`config.mk`:
```
export PLATFORM = asap7
export DESIGN_NAME = sym_unpack
export DESIGN_NICKNAME = d
export VERILOG_FILES = /design/src/rtl/sym_unpack.sv
export SDC_FILE = /design/constraint.sdc
export NUM_CORES = 1
export LEC_CHECK = 0
export BUFFER_PORTS_ARGS = -buffer_cell BUFx4_ASAP7_75t_R
export CAP_MARGIN = 5
export CORE_UTILIZATION = 48
export CORNER = TC
export CTS_CLUSTER_SIZE = 30
export DETAILED_ROUTE_END_ITERATION = 8
export HOLD_SLACK_MARGIN = 6.0
export MAX_ROUTING_LAYER = M5
export PLACE_DENSITY = 0.83
export SLEW_MARGIN = 40
export SYNTH_ARGS = -nofsm -noshare
export SYNTH_HDL_FRONTEND = slang
export SYNTH_SLANG_ARGS = --single-unit
```
`constraint.sdc`:
```
# times in ps, capacitances in fF
create_clock -name CLK_I -period 199 [get_ports CLK_I]
set_input_delay 59.7 -clock CLK_I [delete_from_list [all_inputs] [get_ports CLK_I]]
set_output_delay 59.7 -clock CLK_I [all_outputs]
set_load 5 [all_outputs]
```
`src/rtl/sym_unpack.sv`:
```
// sym_unpack: receive-side symbol-to-bit unpacker.
// 4-bit (16-QAM) / 2-bit (QPSK) symbols in, LSB-first serial bits out.
module sym_unpack (
  input  logic       CLK_I,
  input  logic       RST_I,
  input  logic       CYC_I,
  input  logic       STB_I,
  input  logic       WE_I,
  input  logic [3:0] DAT_I,
  output logic       ACK_O,
  input  logic       QAM,
  input  logic       QPSK,
  output logic       CYC_O,
  output logic       STB_O,
  output logic       WE_O,
  output logic       DAT_O,
  input  logic       ACK_I,
  output logic       LAST_O
);

  logic [3:0] sh;
  logic [2:0] rem;
  logic [3:0] hold;
  logic [2:0] hold_len;
  logic       hold_valid;
  logic       cyc_q;

  logic       mode_ok;
  logic [2:0] len;
  logic [3:0] sym;
  logic       accept;
  logic       busy;
  logic       xfer;
  logic       load;

  assign mode_ok = QAM | QPSK;
  assign len     = QAM ? 3'd4 : 3'd2;

  // unused QPSK bits are zeroed so the shifter drains clean
  assign sym     = QAM ? DAT_I : {2'b00, DAT_I[1:0]};

  assign accept  = CYC_I & STB_I & WE_I & mode_ok & ~hold_valid;
  assign busy    = (rem != 3'd0);
  assign xfer    = busy & ACK_I;
  assign load    = hold_valid &
                   ((rem == 3'd0) | ((rem == 3'd1) & xfer));

  assign ACK_O  = accept;
  assign STB_O  = busy;
  assign WE_O   = busy;
  assign DAT_O  = sh[0];
  assign LAST_O = (rem == 3'd1);
  assign CYC_O  = cyc_q;

  always_ff @(posedge CLK_I or negedge RST_I) begin
    if (!RST_I) begin
      sh  <= 4'd0;
      rem <= 3'd0;
    end else if (load) begin
      sh  <= hold;
      rem <= hold_len;
    end else if (xfer) begin
      sh  <= {1'b0, sh[3:1]};
      rem <= rem - 3'd1;
    end
  end

  always_ff @(posedge CLK_I or negedge RST_I) begin
    if (!RST_I) begin
      hold       <= 4'd0;
      hold_len   <= 3'd0;
      hold_valid <= 1'b0;
    end else if (accept) begin
      hold       <= sym;
      hold_len   <= len;
      hold_valid <= 1'b1;
    end else if (load) begin
      hold_valid <= 1'b0;
    end
  end

  // bus cycle stays open until every buffered bit has drained
  always_ff @(posedge CLK_I or negedge RST_I) begin
    if (!RST_I) cyc_q <= 1'b0;
    else        cyc_q <= CYC_I | hold_valid | busy;
  end

endmodule

```
=== Word-level counts from Yosys, hierarchy flattened ===
Index checks and enable logic that the tools add are counted.

* Reduce and logical (&&, ||, !) cells: 4
* Bitwise operators: 12
* $add $sub $neg: 1
* Multiplexer cells: 8
* Equality and inequality tests: 1

{| class="wikitable"
|+ Operators with widths
! kind !! number
|-
| $mux W4 || 3
|-
| $mux W3 || 3
|-
| $and A1 B1 Y1 || 7
|-
| $or A1 B1 Y1 || 4
|-
| $reduce_bool A2 Y1 || 2
|-
| $eq A3 B1 Y1 const B || 1
|-
| $logic_not A3 Y1 || 1
|-
| $reduce_bool A3 Y1 || 1
|-
| $sub A3 B1 Y3 const B || 1
|-
| $mux W1 || 2
|-
| $not A1 Y1 || 1
|}

* Output and inout port bits: 6
* Register bits: 16
* Input port bits: 12
* Logic and storage cells: 32

=== Depth between registers and ports, before layout ===
Gate-level depths: netlist of run 1.

* Depth after elaboration: 7
* Depth in mapped cells: 5
* Gate-level depth less buffers: 5

=== Worst setup path before layout of run 1 ===
No wires, ideal clock.

* Path kind: register -> output
* Start point: register hold_valid
* End point: output ACK_O
* Required time: 139.3 ps
* Stages on the path, launching flop included: 4
* Buffers on the path: 0
* Slack: -25.0 ps
* Arrival: 164.3 ps
* Cell sequence: DFFASRHQNx1 AND4x2 OAI21x1 INVx5

* Cells in the longest elaborated chain, start to end: 2

{| class="wikitable"
|+ Ends and longest elaborated chain
! item !! RTL line !! source
|-
| start, declared || 25 || <nowiki>logic hold_valid;</nowiki>
|-
| start signal, assigned || 72 || <nowiki>hold_valid <= 1'b0;</nowiki>
|-
| start signal, assigned || 76 || <nowiki>hold_valid <= 1'b1;</nowiki>
|-
| start signal, assigned || 78 || <nowiki>hold_valid <= 1'b0;</nowiki>
|-
| $not A1 Y1 || 42 || <nowiki>assign accept = CYC_I & STB_I & WE_I & mode_ok & ~hold_valid;</nowiki>
|-
| $and A1 B1 Y1 || 42 ||
|-
| end, declared || 10 || <nowiki>output logic ACK_O,</nowiki>
|}

Every way passes these cells.

=== Final worst setup path of run 1 ===
Ends and elaborated chain as after synthesis.

==> results of run 1 <==
[synthesized netlist by cell type (2+ instances only)]
| cell | number | area share, % |
|---|---|---|
| AO221x1_ASAP7_75t_R | 3 | 3.8 |
| AND2x2_ASAP7_75t_R | 2 | 1.5 |
| AND5x1_ASAP7_75t_R | 3 | 3.0 |
| BUFx6f_ASAP7_75t_R | 2 | 2.5 |
| OAI22x1_ASAP7_75t_R | 2 | 2.5 |
| DFFASRHQNx1_ASAP7_75t_R | 15 | 49 |
| AOI21x1_ASAP7_75t_R | 2 | 2.0 |
| NOR2x1_ASAP7_75t_R | 3 | 2.3 |
| AND3x1_ASAP7_75t_R | 3 | 2.3 |
| INVx1_ASAP7_75t_R | 10 | 3.8 |
| OAI21x1_ASAP7_75t_R | 4 | 4.0 |
| AO21x1_ASAP7_75t_R | 5 | 3.8 |
| OR2x2_ASAP7_75t_R | 2 | 1.5 |
| NAND2x1_ASAP7_75t_R | 3 | 2.3 |
[routing by layer]
metal,track usage (%),up-vias,routed length [µm]
M7,-,-,0
M6,-,0,0
M5,3.678,0,11
M4,1.973,13,19
M3,15.02,56,138
M2,11.68,502,80
M1,-,352,-
[power by group]
| part | leakage (nW) | total [mW] | internal [mW] | switching, mW |
|---|---|---|---|---|
| combinational | 12.3 | 0.288 | 0.155 | 0.133 |
| clock | 0.512 | 0.0662 | 0.0365 | 0.0297 |
| sequential | 2.54 | 0.165 | 0.135 | 0.0301 |
| total | 15.3 | 0.519 | 0.326 | 0.193 |
[cells by family after synthesis]
logic type | Yosys count
DFF | 15
other | 1
buffers and inverters | 15
AOI/OAI and AO/OA | 20
and+or+nand+nor | 23
[final cells by class]
type                    count  area share (%)
tie cells                  15           3.698
flip-flops and latches     15           32.05
inverters                  11           3.040
well taps                  34           5.587
clock buffers               4           2.383
repair buffers             43           25.39
multi-input cells          43           27.86
[metrics by stage]
| stage | total power [mW] | setup WS, ps | instances | instance area, µm² |
|---|---|---|---|---|
| 5_1_grt | 0.5339 | -69.30 | 165 | 17.74 |
| 3_5_place_dp | 0.3948 | -40.97 | 150 | 15.85 |
| 2_1_floorplan | 0.3403 | -24.67 | 88 | 12.33 |
| 3_3_place_gp | 0.3897 | -38.11 | 150 | 15.85 |
| 6_report | 0.5193 | -63.47 | 165 | 17.74 |
| 4_1_cts | 0.5056 | -61.94 | 162 | 17.39 |
[worst max-delay path, cell delays in order (launching register included)]
cell and delay, ps:
DFFASRHQNx1_ASAP7_75t_R 65, AND4x2_ASAP7_75t_R 42, OAI21x1_ASAP7_75t_R 22, INVx5_ASAP7_75t_R 11
BUFx6f_ASAP7_75t_R 19
[cell usage in the layout (no fill, tap or decap), types with 2 or more instances in the layout]
cell type	synthesis	routed
AO21x1_ASAP7_75t_R	5	5
TIEHIx1_ASAP7_75t_R	1	15
BUFx4_ASAP7_75t_R	0	11
OR2x2_ASAP7_75t_R	2	2
AO221x1_ASAP7_75t_R	3	3
AND2x2_ASAP7_75t_R	2	2
NAND2x1_ASAP7_75t_R	3	2
OAI22x1_ASAP7_75t_R	2	2
BUFx2_ASAP7_75t_R	1	3
AOI21x1_ASAP7_75t_R	2	2
AND5x1_ASAP7_75t_R	3	3
OAI21x1_ASAP7_75t_R	4	4
DFFASRHQNx1_ASAP7_75t_R	15	15
BUFx6f_ASAP7_75t_R	2	10
AND3x1_ASAP7_75t_R	3	3
INVx1_ASAP7_75t_R	10	10
NAND2x2_ASAP7_75t_R	1	2
NOR2x1_ASAP7_75t_R	3	3
BUFx3_ASAP7_75t_R	0	22
[flip-flops by register name (all words and copies together) (netlist names)]
| signal | cells |
|---|---|
| CYC_O | 1 |
| hold | 4 |
| hold_len | 2 |
| hold_valid | 1 |
| rem | 3 |
| sh | 4 |
[repair_timing]
item                                    in CTS  in global routing
gates cloned                                 0                  0
setup buffers                                9                  6
endpoints found under the setup margin      15                 17
pin swaps                                    7                  7
gates resized for setup                     14                  3
[how the worst max path moves through the flow]
stage	from	end	slack, ps	cells past startpoint
3_3_place_gp	WE_I	ACK_O	-38	5
5_1_grt	hold_valid	ACK_O	-69	4
2_1_floorplan	hold_valid	ACK_O	-25	3
3_5_place_dp	WE_I	ACK_O	-41	5
4_1_cts	hold_valid	ACK_O	-62	4
6_report	hold_valid	ACK_O	-63	4
==> flow_metrics.py, run 1 <==
metrics = {
    "setup_path": {
        "crit-reg2reg-capture": "sh[1]",
        "path_max_fanout": 2,
        "worst_ep_arrival_time_ps": 203,
        "worst_r2r_path_cells": 5,
        "required_ps": 139,
        "endpoint_kind": "output port",
        "regToRegStartpoint": "rem[2]",
        "timing.reg2reg.setup_slack_ps": -32,
        "start_to_end_type_of_the_worst_setup_path": "register to output port",
        "startpoint_type": "register",
    },
    "place": {
        "gp_congestion": 0.5341,
        "place_hpwl_um": 185.6,
        "port_buffers": 17,
    },
    "status": {
        "run_status": "complete, but fails checks",
        "failed_checks": "setup timing",
    },
    "layout": {
        "multiInputGateArea_um2": 4.943,
        "drive_gt1_share_pct": 47.33,
        "nets": 144,
        "area.growth.synth_to_final_pct": 53.47,
        "fillers": 106,
        "final_util_pct": 79.54,
        "antenna_cells_inserted": 0,
        "area.sequential_um2": 5.686,
    },
    "job": {
        "max-cap-violations": 0,
    },
    "sta": {
        "fin_crit_ps": 262.5,
        "worst_clock_skew_ps": 3.134,
        "unrepaired_setup_endpoints_after_global_routing": "true",
        "final_hold_viol_count": 0,
        "timing.slew.headroom_pct": 82.81,
        "finalSetupViolCount": 14,
        "worst_slack_ps": -63.47,
        "fin_tns_setup_ps": -409.5,
        "maxSlewViolCount": 0,
        "hold_ws_ps": 13.77,
        "worstMarginPinSlew_ps": 55.00,
        "finalCritPeriodShare_pct": 131.9,
        "fmaxAchievable_mhz": 3810,
    },
    "logic_synthesis": {
        "synthesis.instances": 74,
        "yosys_register_bits": 15,
        "synth_comb_area_leader": "simple AND/OR/NAND/NOR gates",
        "synth_cell_type_count": 29,
        "post_synthesis_compound_gate_area_fraction_pct": 20.30,
        "synth.yosys.warnings": 1,
        "postSynth.asyncResetShare_pct": 100.0,
        "synth_sequential_area_ratio_pct": 49.18,
        "synth_area_um2": 11.56,
        "synthSimpleGateAreaFrac_pct": 21.31,
        "primary_flip_flop_cell_chosen_by_synthesis_mapping": "DFFASRHQNx1_ASAP7_75t_R",
        "post_synth.cell_area_avg_um2": 0.1562,
        "synth_fa_ha_area_share_pct": 0,
        "synth-xor-area-share_pct": 0,
    },
    "clock_network": {
        "buffer_cell_driving_the_clock_tree_root": "BUFx2_ASAP7_75t_R",
        "clkLatencyLatePin_ps": 44,
        "cts-root-to-sink-buffers": 2,
        "clk_pin_slew_ps": 28,
        "clock-sinks": 15,
        "hold_buffers_post_cts": 0,
        "cts_htree_levels": 1,
        "cts_made_buffers": 3,
        "cts_tree": "built",
    },
    "global_routing": {
        "grt_first_pass_wirelength_um": 400,
        "total_overflow_reported_by_the_global_router": 0,
        "maximum_number_of_pins_on_one_net_before_global_route_repair": 16,
        "first_global_vias": 853,
        "grt_usage_pct": 8.688,
    },
    "die": {
        "floorplan.io_pins": 18,
        "floorplan.die.height_um": 6.907,
        "initial_utilization_pct": 51.83,
        "core-area_um2": 22.31,
        "die_width_um": 6.907,
        "fp.dieArea_um2": 47.71,
        "placementRows": 17,
    },
    "pwr": {
        "worst_ir_drop_vdd_uv": 10150,
        "total_leakage_power_nw": 15.34,
        "power_density_nw_per_um2": 29270,
    },
    "route": {
        "vias": 923,
        "route.detailed.drc": 0,
        "drt-initial-drc-count": 25,
        "route.detailed.vias_per_inst": 5.594,
        "final_antenna_net_count": 0,
        "drt-wirelength-per-cell_um": 1.509,
        "drt-total-wl_um": 249,
        "drt_pass1_iterations": 3,
    },
    "hold_path": {
        "hp-class": "input port to async pin",
    },
}
(Power assumes the default switching activity.)
==> inputs of run 2 (changes only) <==
--- a/config.mk
+++ b/config.mk
@@ -14,6 +14,8 @@
 export HOLD_SLACK_MARGIN = 6.0
 export MAX_ROUTING_LAYER = M5
 export PLACE_DENSITY = 0.83
+export REMOVE_ABC_BUFFERS = 1
+export SKIP_LAST_GASP = 1
 export SLEW_MARGIN = 40
 export SYNTH_ARGS = -nofsm -noshare
 export SYNTH_HDL_FRONTEND = slang
==> run 2 against run 1 <==
  * The flow still finishes with violations (setup timing)
  * Final cell count fell by 4.2%
  * Count of clock-buffer cells in the layout is the same
  * Critical path depth is the same
==> flow_metrics.py, run 2 (synthesis gave the netlist of run 1 again) <==
metrics = {
    "sta": {
        "hold_ws_ps": 14.57,
        "fin_crit_ps": 259.8,
        "maxSlewViolCount": 0,
        "fmaxAchievable_mhz": 3849,
        "finalCritPeriodShare_pct": 130.6,
        "worst_slack_ps": -60.80,
        "worstMarginPinSlew_ps": 53.61,
        "timing.slew.headroom_pct": 83.25,
        "fin_tns_setup_ps": -382.9,
        "unrepaired_setup_endpoints_after_global_routing": "true",
        "final_hold_viol_count": 0,
        "finalSetupViolCount": 12,
        "worst_clock_skew_ps": 3.687,
    },
    "hold_path": {
        "hp-class": "input port to async pin",
    },
    "die": {
        "floorplan.io_pins": 18,
        "core-area_um2": 22.31,
        "fp.dieArea_um2": 47.71,
        "die_width_um": 6.907,
        "placementRows": 17,
        "floorplan.die.height_um": 6.907,
        "initial_utilization_pct": 51.83,
    },
    "global_routing": {
        "first_global_vias": 865,
        "total_overflow_reported_by_the_global_router": 0,
        "grt_usage_pct": 7.706,
        "grt_first_pass_wirelength_um": 365,
        "maximum_number_of_pins_on_one_net_before_global_route_repair": 16,
    },
    "setup_path": {
        "startpoint_type": "register",
        "endpoint_kind": "output port",
        "start_to_end_type_of_the_worst_setup_path": "register to output port",
        "worst_r2r_path_cells": 5,
        "required_ps": 139,
        "worst_ep_arrival_time_ps": 200,
        "path_max_fanout": 2,
    },
    "route": {
        "drt-initial-drc-count": 24,
        "route.m4.wl_um": 14,
        "final_antenna_net_count": 0,
        "wirelength_m2_um": 77,
        "route.detailed.drc": 0,
        "m3_length_um": 119,
        "vias": 877,
        "drt-wirelength-per-cell_um": 1.386,
        "drt-total-wl_um": 219,
        "drt_pass1_iterations": 2,
        "route.detailed.vias_per_inst": 5.551,
    },
    "place": {
        "place_hpwl_um": 175.3,
        "postPlaceCellArea_um2": 15.62,
        "gp_congestion": 0.5439,
        "port_buffers": 17,
    },
    "layout": {
        "top_regs": "hold x4, sh x4, rem x3",
        "antenna_cells_inserted": 0,
        "drive_gt1_share_pct": 43.55,
        "layout.cells.most_common_list": "DFFASRHQNx1_ASAP7_75t_R, TIEHIx1_ASAP7_75t_R, BUFx3_ASAP7_75t_R",
        "fin_area_um2": 16.97,
        "nets": 137,
        "area.growth.synth_to_final_pct": 46.78,
    },
    "pwr": {
        "sequentialPowerShare_pct": 33.6,
        "power_density_nw_per_um2": 28780,
        "share_clk_of_total_power_pct": 13.4,
        "net_switching_fraction_of_the_power_pct": 37.33,
        "comb_power_share_pct": 53.0,
        "total_leakage_power_nw": 14.03,
        "worst_ir_drop_vdd_uv": 10700,
        "p_int_mw": 0.3061,
        "power.switching_mw": 0.1823,
    },
    "clock_network": {
        "cts_tree": "built",
        "cts-root-to-sink-buffers": 2,
        "buffer_cell_driving_the_clock_tree_root": "BUFx2_ASAP7_75t_R",
        "clk_pin_slew_ps": 28,
        "cts_htree_levels": 1,
        "clkLatencyLatePin_ps": 43,
        "cts_made_buffers": 3,
        "hold_buffers_post_cts": 0,
        "clock-sinks": 15,
    },
    "job": {
        "max-cap-violations": 0,
    },
    "status": {
        "run_status": "complete, but fails checks",
        "failed_checks": "setup timing",
    },
}
-- run 2: per-stage QoR --
stage               worst slack, ps  std cells  utilization, %  power (mW)
floorplan                    -60.07         84               -      0.3083
global placement             -40.00        148           70.00      0.3829
detailed placement           -40.39        148           70.00      0.3872
CTS                          -60.88        156           74.77      0.4784
global route                 -65.59        158           76.08      0.5030
finish                       -60.80        158           76.08      0.4885
-- run 2: power groups by stage --
stage / Clock, mW / Combinational [mW] / Sequential, mW
after floorplan: 0 / 0.127 / 0.181
after global placement: 0 / 0.214 / 0.169
after detailed placement: 0 / 0.217 / 0.170
after CTS: 0.0659 / 0.248 / 0.164
after global routing: 0.0680 / 0.269 / 0.166
final: 0.0656 / 0.259 / 0.164
-- run 2: worst paths after layout --
kind	from	end	slack, ps
worst min-delay path	RST_I	rem[2]	15
max in group asynchronous	RST_I	hold[0]	168
worst min register to register	sh[2]	sh[2]	55
worst max register to register	rem[2]	rem[1]	-35
min in group CLK_I	DAT_I[1]	hold[1]	42
worst max-delay path	hold_valid	ACK_O	-61
-- run 2: worst max-delay path, cell delays in order (launching register included) --
cell and delay, ps:
DFFASRHQNx1_ASAP7_75t_R 63, AND4x2_ASAP7_75t_R 41, OAI21x1_ASAP7_75t_R 22, INVx5_ASAP7_75t_R 11, BUFx6f_ASAP7_75t_R 19
-- run 2: area by class of cell --
type,instances,area (µm²)
Sequential cell,15,5.686
Fill cell,116,5.336
Multi-Input combinational cell,43,4.826
Timing Repair Buffer,36,3.849
Tap cell,34,0.9914
Tie cell,15,0.6561
Inverter,11,0.5395
Clock buffer,4,0.4228
-- run 2: metal layers --
metal	up-vias	track usage (%)	share of wire, %
M7	-	-	0
M2	472	10.94	35
M5	0	2.277	3.2
M1	338	-	-
M6	0	-	0
M3	56	13.46	54
M4	11	1.887	6.4
-- run 2: repair_timing --
| item | CTS | global route |
|---|---|---|
| setup endpoints to repair | 13 | 14 |
| gates resized for setup | 11 | 4 |
| pin swaps | 6 | 5 |
| setup buffers | 4 | 4 |
==> inputs of run 3 (changes only) <==
--- a/config.mk
+++ b/config.mk
@@ -16,7 +16,6 @@
 export PLACE_DENSITY = 0.83
 export REMOVE_ABC_BUFFERS = 1
 export SKIP_LAST_GASP = 1
-export SLEW_MARGIN = 40
 export SYNTH_ARGS = -nofsm -noshare
 export SYNTH_HDL_FRONTEND = slang
 export SYNTH_SLANG_ARGS = --single-unit
==> constraint.sdc (replaced) <==
# times in ps, capacitances in fF
create_clock -name CLK_I -period 199 [get_ports CLK_I]
set_input_delay 9.95 -clock CLK_I [delete_from_list [all_inputs] [get_ports CLK_I]]
set_output_delay 9.95 -clock CLK_I [all_outputs]
set_load 5 [all_outputs]
==> run 3 against run 2 <==
  * The run still ends with setup timing unresolved
  * Via count rose by 2.4%
  * Fmax rose by 15%
  * Die area did not move
  * Hold slack got worse by 4.5 ps
  * Flip-flop and latch count did not move
  * Cell area rose by 4.6%
  * Combinational power barely moved
  * Setup slack improved by 34 ps
  * Critical path depth did not move
  * Register-to-register slack improved by 20 ps
  * Core utilization rose by 3.5 points
  * Critical path type unchanged
==> flow_metrics.py, run 3 (synthesis gave the netlist of run 1 again) <==
metrics = {
    "die": {
        "core-area_um2": 22.31,
        "initial_utilization_pct": 51.83,
        "placementRows": 17,
        "floorplan.die.height_um": 6.907,
        "die_width_um": 6.907,
        "fp.dieArea_um2": 47.71,
        "floorplan.io_pins": 18,
    },
    "global_routing": {
        "maximum_number_of_pins_on_one_net_before_global_route_repair": 16,
        "grt.m3_usage_pct": 13.26,
        "groute.layer.m4.usage_pct": 1.801,
        "grt_first_pass_wirelength_um": 375,
        "first_global_vias": 843,
        "grt_busiest_layer": "M3",
        "use_m2_pct": 11.96,
        "grt_usage_pct": 7.993,
        "total_overflow_reported_by_the_global_router": 0,
    },
    "pwr": {
        "comb_power_share_pct": 52.9,
        "power_density_nw_per_um2": 27930,
        "share_clk_of_total_power_pct": 13.4,
        "sequentialPowerShare_pct": 33.7,
        "power.switching_mw": 0.1860,
        "p_int_mw": 0.3097,
        "worst_ir_drop_vdd_uv": 10730,
        "fin_total_pwr_mw": 0.4957,
        "total_leakage_power_nw": 14.74,
        "net_switching_fraction_of_the_power_pct": 37.52,
    },
    "route": {
        "vias": 898,
        "final_antenna_net_count": 0,
        "route.detailed.drc": 0,
        "drt-total-wl_um": 232,
        "drt-initial-drc-count": 4,
        "drt_pass1_iterations": 3,
        "route.detailed.vias_per_inst": 5.314,
        "drt-wirelength-per-cell_um": 1.373,
    },
    "layout": {
        "nets": 148,
        "area.growth.synth_to_final_pct": 53.47,
        "final_util_pct": 79.54,
        "antenna_cells_inserted": 0,
        "layout.cells.most_common_list": "BUFx3_ASAP7_75t_R, DFFASRHQNx1_ASAP7_75t_R, TIEHIx1_ASAP7_75t_R",
        "drive_gt1_share_pct": 48.89,
        "layout.cells.most_common": "BUFx3_ASAP7_75t_R",
        "top_regs": "hold x4, sh x4, rem x3",
    },
    "sta": {
        "fin_crit_ps": 225.4,
        "unrepaired_setup_endpoints_after_global_routing": "true",
        "worst_clock_skew_ps": 3.037,
        "finalSetupViolCount": 12,
        "final_hold_viol_count": 0,
        "finalCritPeriodShare_pct": 113.3,
        "worst_slack_ps": -26.40,
        "worstMarginPinSlew_ps": 63.86,
        "timing.slew.headroom_pct": 80.04,
        "maxSlewViolCount": 0,
        "fmaxAchievable_mhz": 4437,
    },
    "place": {
        "port_buffers": 17,
        "gp_congestion": 0.5379,
        "post_place_worst_slack_ps": -13.37,
        "place_hpwl_um": 165.3,
    },
    "setup_path": {
        "worst_r2r_path_cells": 5,
        "endpoint_kind": "output port",
        "required_ps": 189,
        "worst_ep_arrival_time_ps": 215,
        "worst_path_most_repeated_cell": "BUFx6f_ASAP7_75t_R",
        "critical_path.n_buffers_inverters": 3,
        "cp_top_family": "flip-flops",
        "timing.reg2reg.setup_slack_ps": -15,
        "regToRegStartpoint": "rem[1]",
        "start_to_end_type_of_the_worst_setup_path": "register to output port",
        "cpMaxStageDelayCell": "DFFASRHQNx1_ASAP7_75t_R",
        "startpoint_type": "register",
        "path_max_fanout": 3,
        "worst-path-stages": 4,
        "crit-reg2reg-capture": "sh[2]",
        "crit_path_max_incr_delay_ps": 76,
        "crit_path_cell_trace": "BUFx3 -> NAND3x2 -> BUFx6f -> BUFx6f",
    },
    "hold_path": {
        "min-delay-start": "DAT_I[0]",
        "hold_end": "hold[0]",
        "hp-class": "input port to register",
        "holdPathStages": 3,
    },
    "clock_network": {
        "buffer_cell_driving_the_clock_tree_root": "BUFx2_ASAP7_75t_R",
        "clkLatencyLatePin_ps": 44,
        "cts-root-to-sink-buffers": 2,
        "cts_htree_levels": 1,
        "clk_pin_slew_ps": 28,
        "cts_made_buffers": 3,
        "clock-sinks": 15,
        "cts_tree": "built",
    },
    "status": {
        "run_status": "complete, but fails checks",
        "failed_checks": "setup timing",
    },
    "job": {
        "max-cap-violations": 0,
    },
}
-- run 3: changes by cell type in the layout (fill, tap and decap cells not counted), sizes merged --
cell,change
BUF,+11
-- run 3: through the flow --
| step | instances | hold slack [ps] | instance area [µm²] | TNS, ps |
|---|---|---|---|---|
| after detailed placement | 146 | 17.13 | 15.44 | -57.91 |
| final | 169 | 10.06 | 17.74 | -171.9 |
| after global placement | 146 | 16.73 | 15.44 | -39.47 |
| after floorplan | 84 | -11.21 | 11.69 | -309.8 |
| after CTS | 162 | 7.781 | 16.85 | -151.0 |
| after global routing | 169 | 6.706 | 17.74 | -246.5 |
-- run 3: worst min-delay path, delay by kind of cell --
kind            cells  cell delay (ps)
buf+inv             2               39
compound gates      1               23
-- run 3: area by class of cell --
class | instances | area [µm²]
flip-flops and latches | 15 | 5.686
clock buffers | 4 | 0.4228
fillers | 95 | 4.564
tie cells | 15 | 0.6561
multi-input cells | 43 | 4.943
inverters | 11 | 0.5395
well taps | 34 | 0.9914
repair buffers | 47 | 4.505
-- run 3: worst max-delay path by stage --
stage,from,to,slack [ps]
2_1_floorplan,rem[1],rem[1],-60
3_3_place_gp,rem[0],sh[0],-11
3_5_place_dp,rem[2],sh[2],-13
4_1_cts,rem[2],WE_O,-25
5_1_grt,rem[1],WE_O,-33
6_report,rem[1],STB_O,-26
-- run 3: timing repair --
item / 4_1_cts / 5_1_grt
setup buffers: 3 / 7
hold buffers: 9 / 1
endpoints found under the setup margin: 10 / 12
pin swaps: 6 / 10
resized for setup: 4 / 8
endpoints found under the hold margin: 21 / 1
-- run 3: power by group through the flow --
| stage | registers [mW] | logic, mW | clock network, mW |
|---|---|---|---|
| 2_1_floorplan | 0.181 | 0.127 | 0 |
| 3_3_place_gp | 0.171 | 0.216 | 0 |
| 3_5_place_dp | 0.172 | 0.218 | 0 |
| 4_1_cts | 0.169 | 0.234 | 0.0672 |
| 5_1_grt | 0.170 | 0.273 | 0.0697 |
| 6_report | 0.167 | 0.262 | 0.0664 |
-- run 3: per-layer routing --
layer,wire length [µm],up-vias
M2,77,480
M4,18,12
M1,-,360
M6,0,0
M3,129,46
M5,8,0
M7,0,-
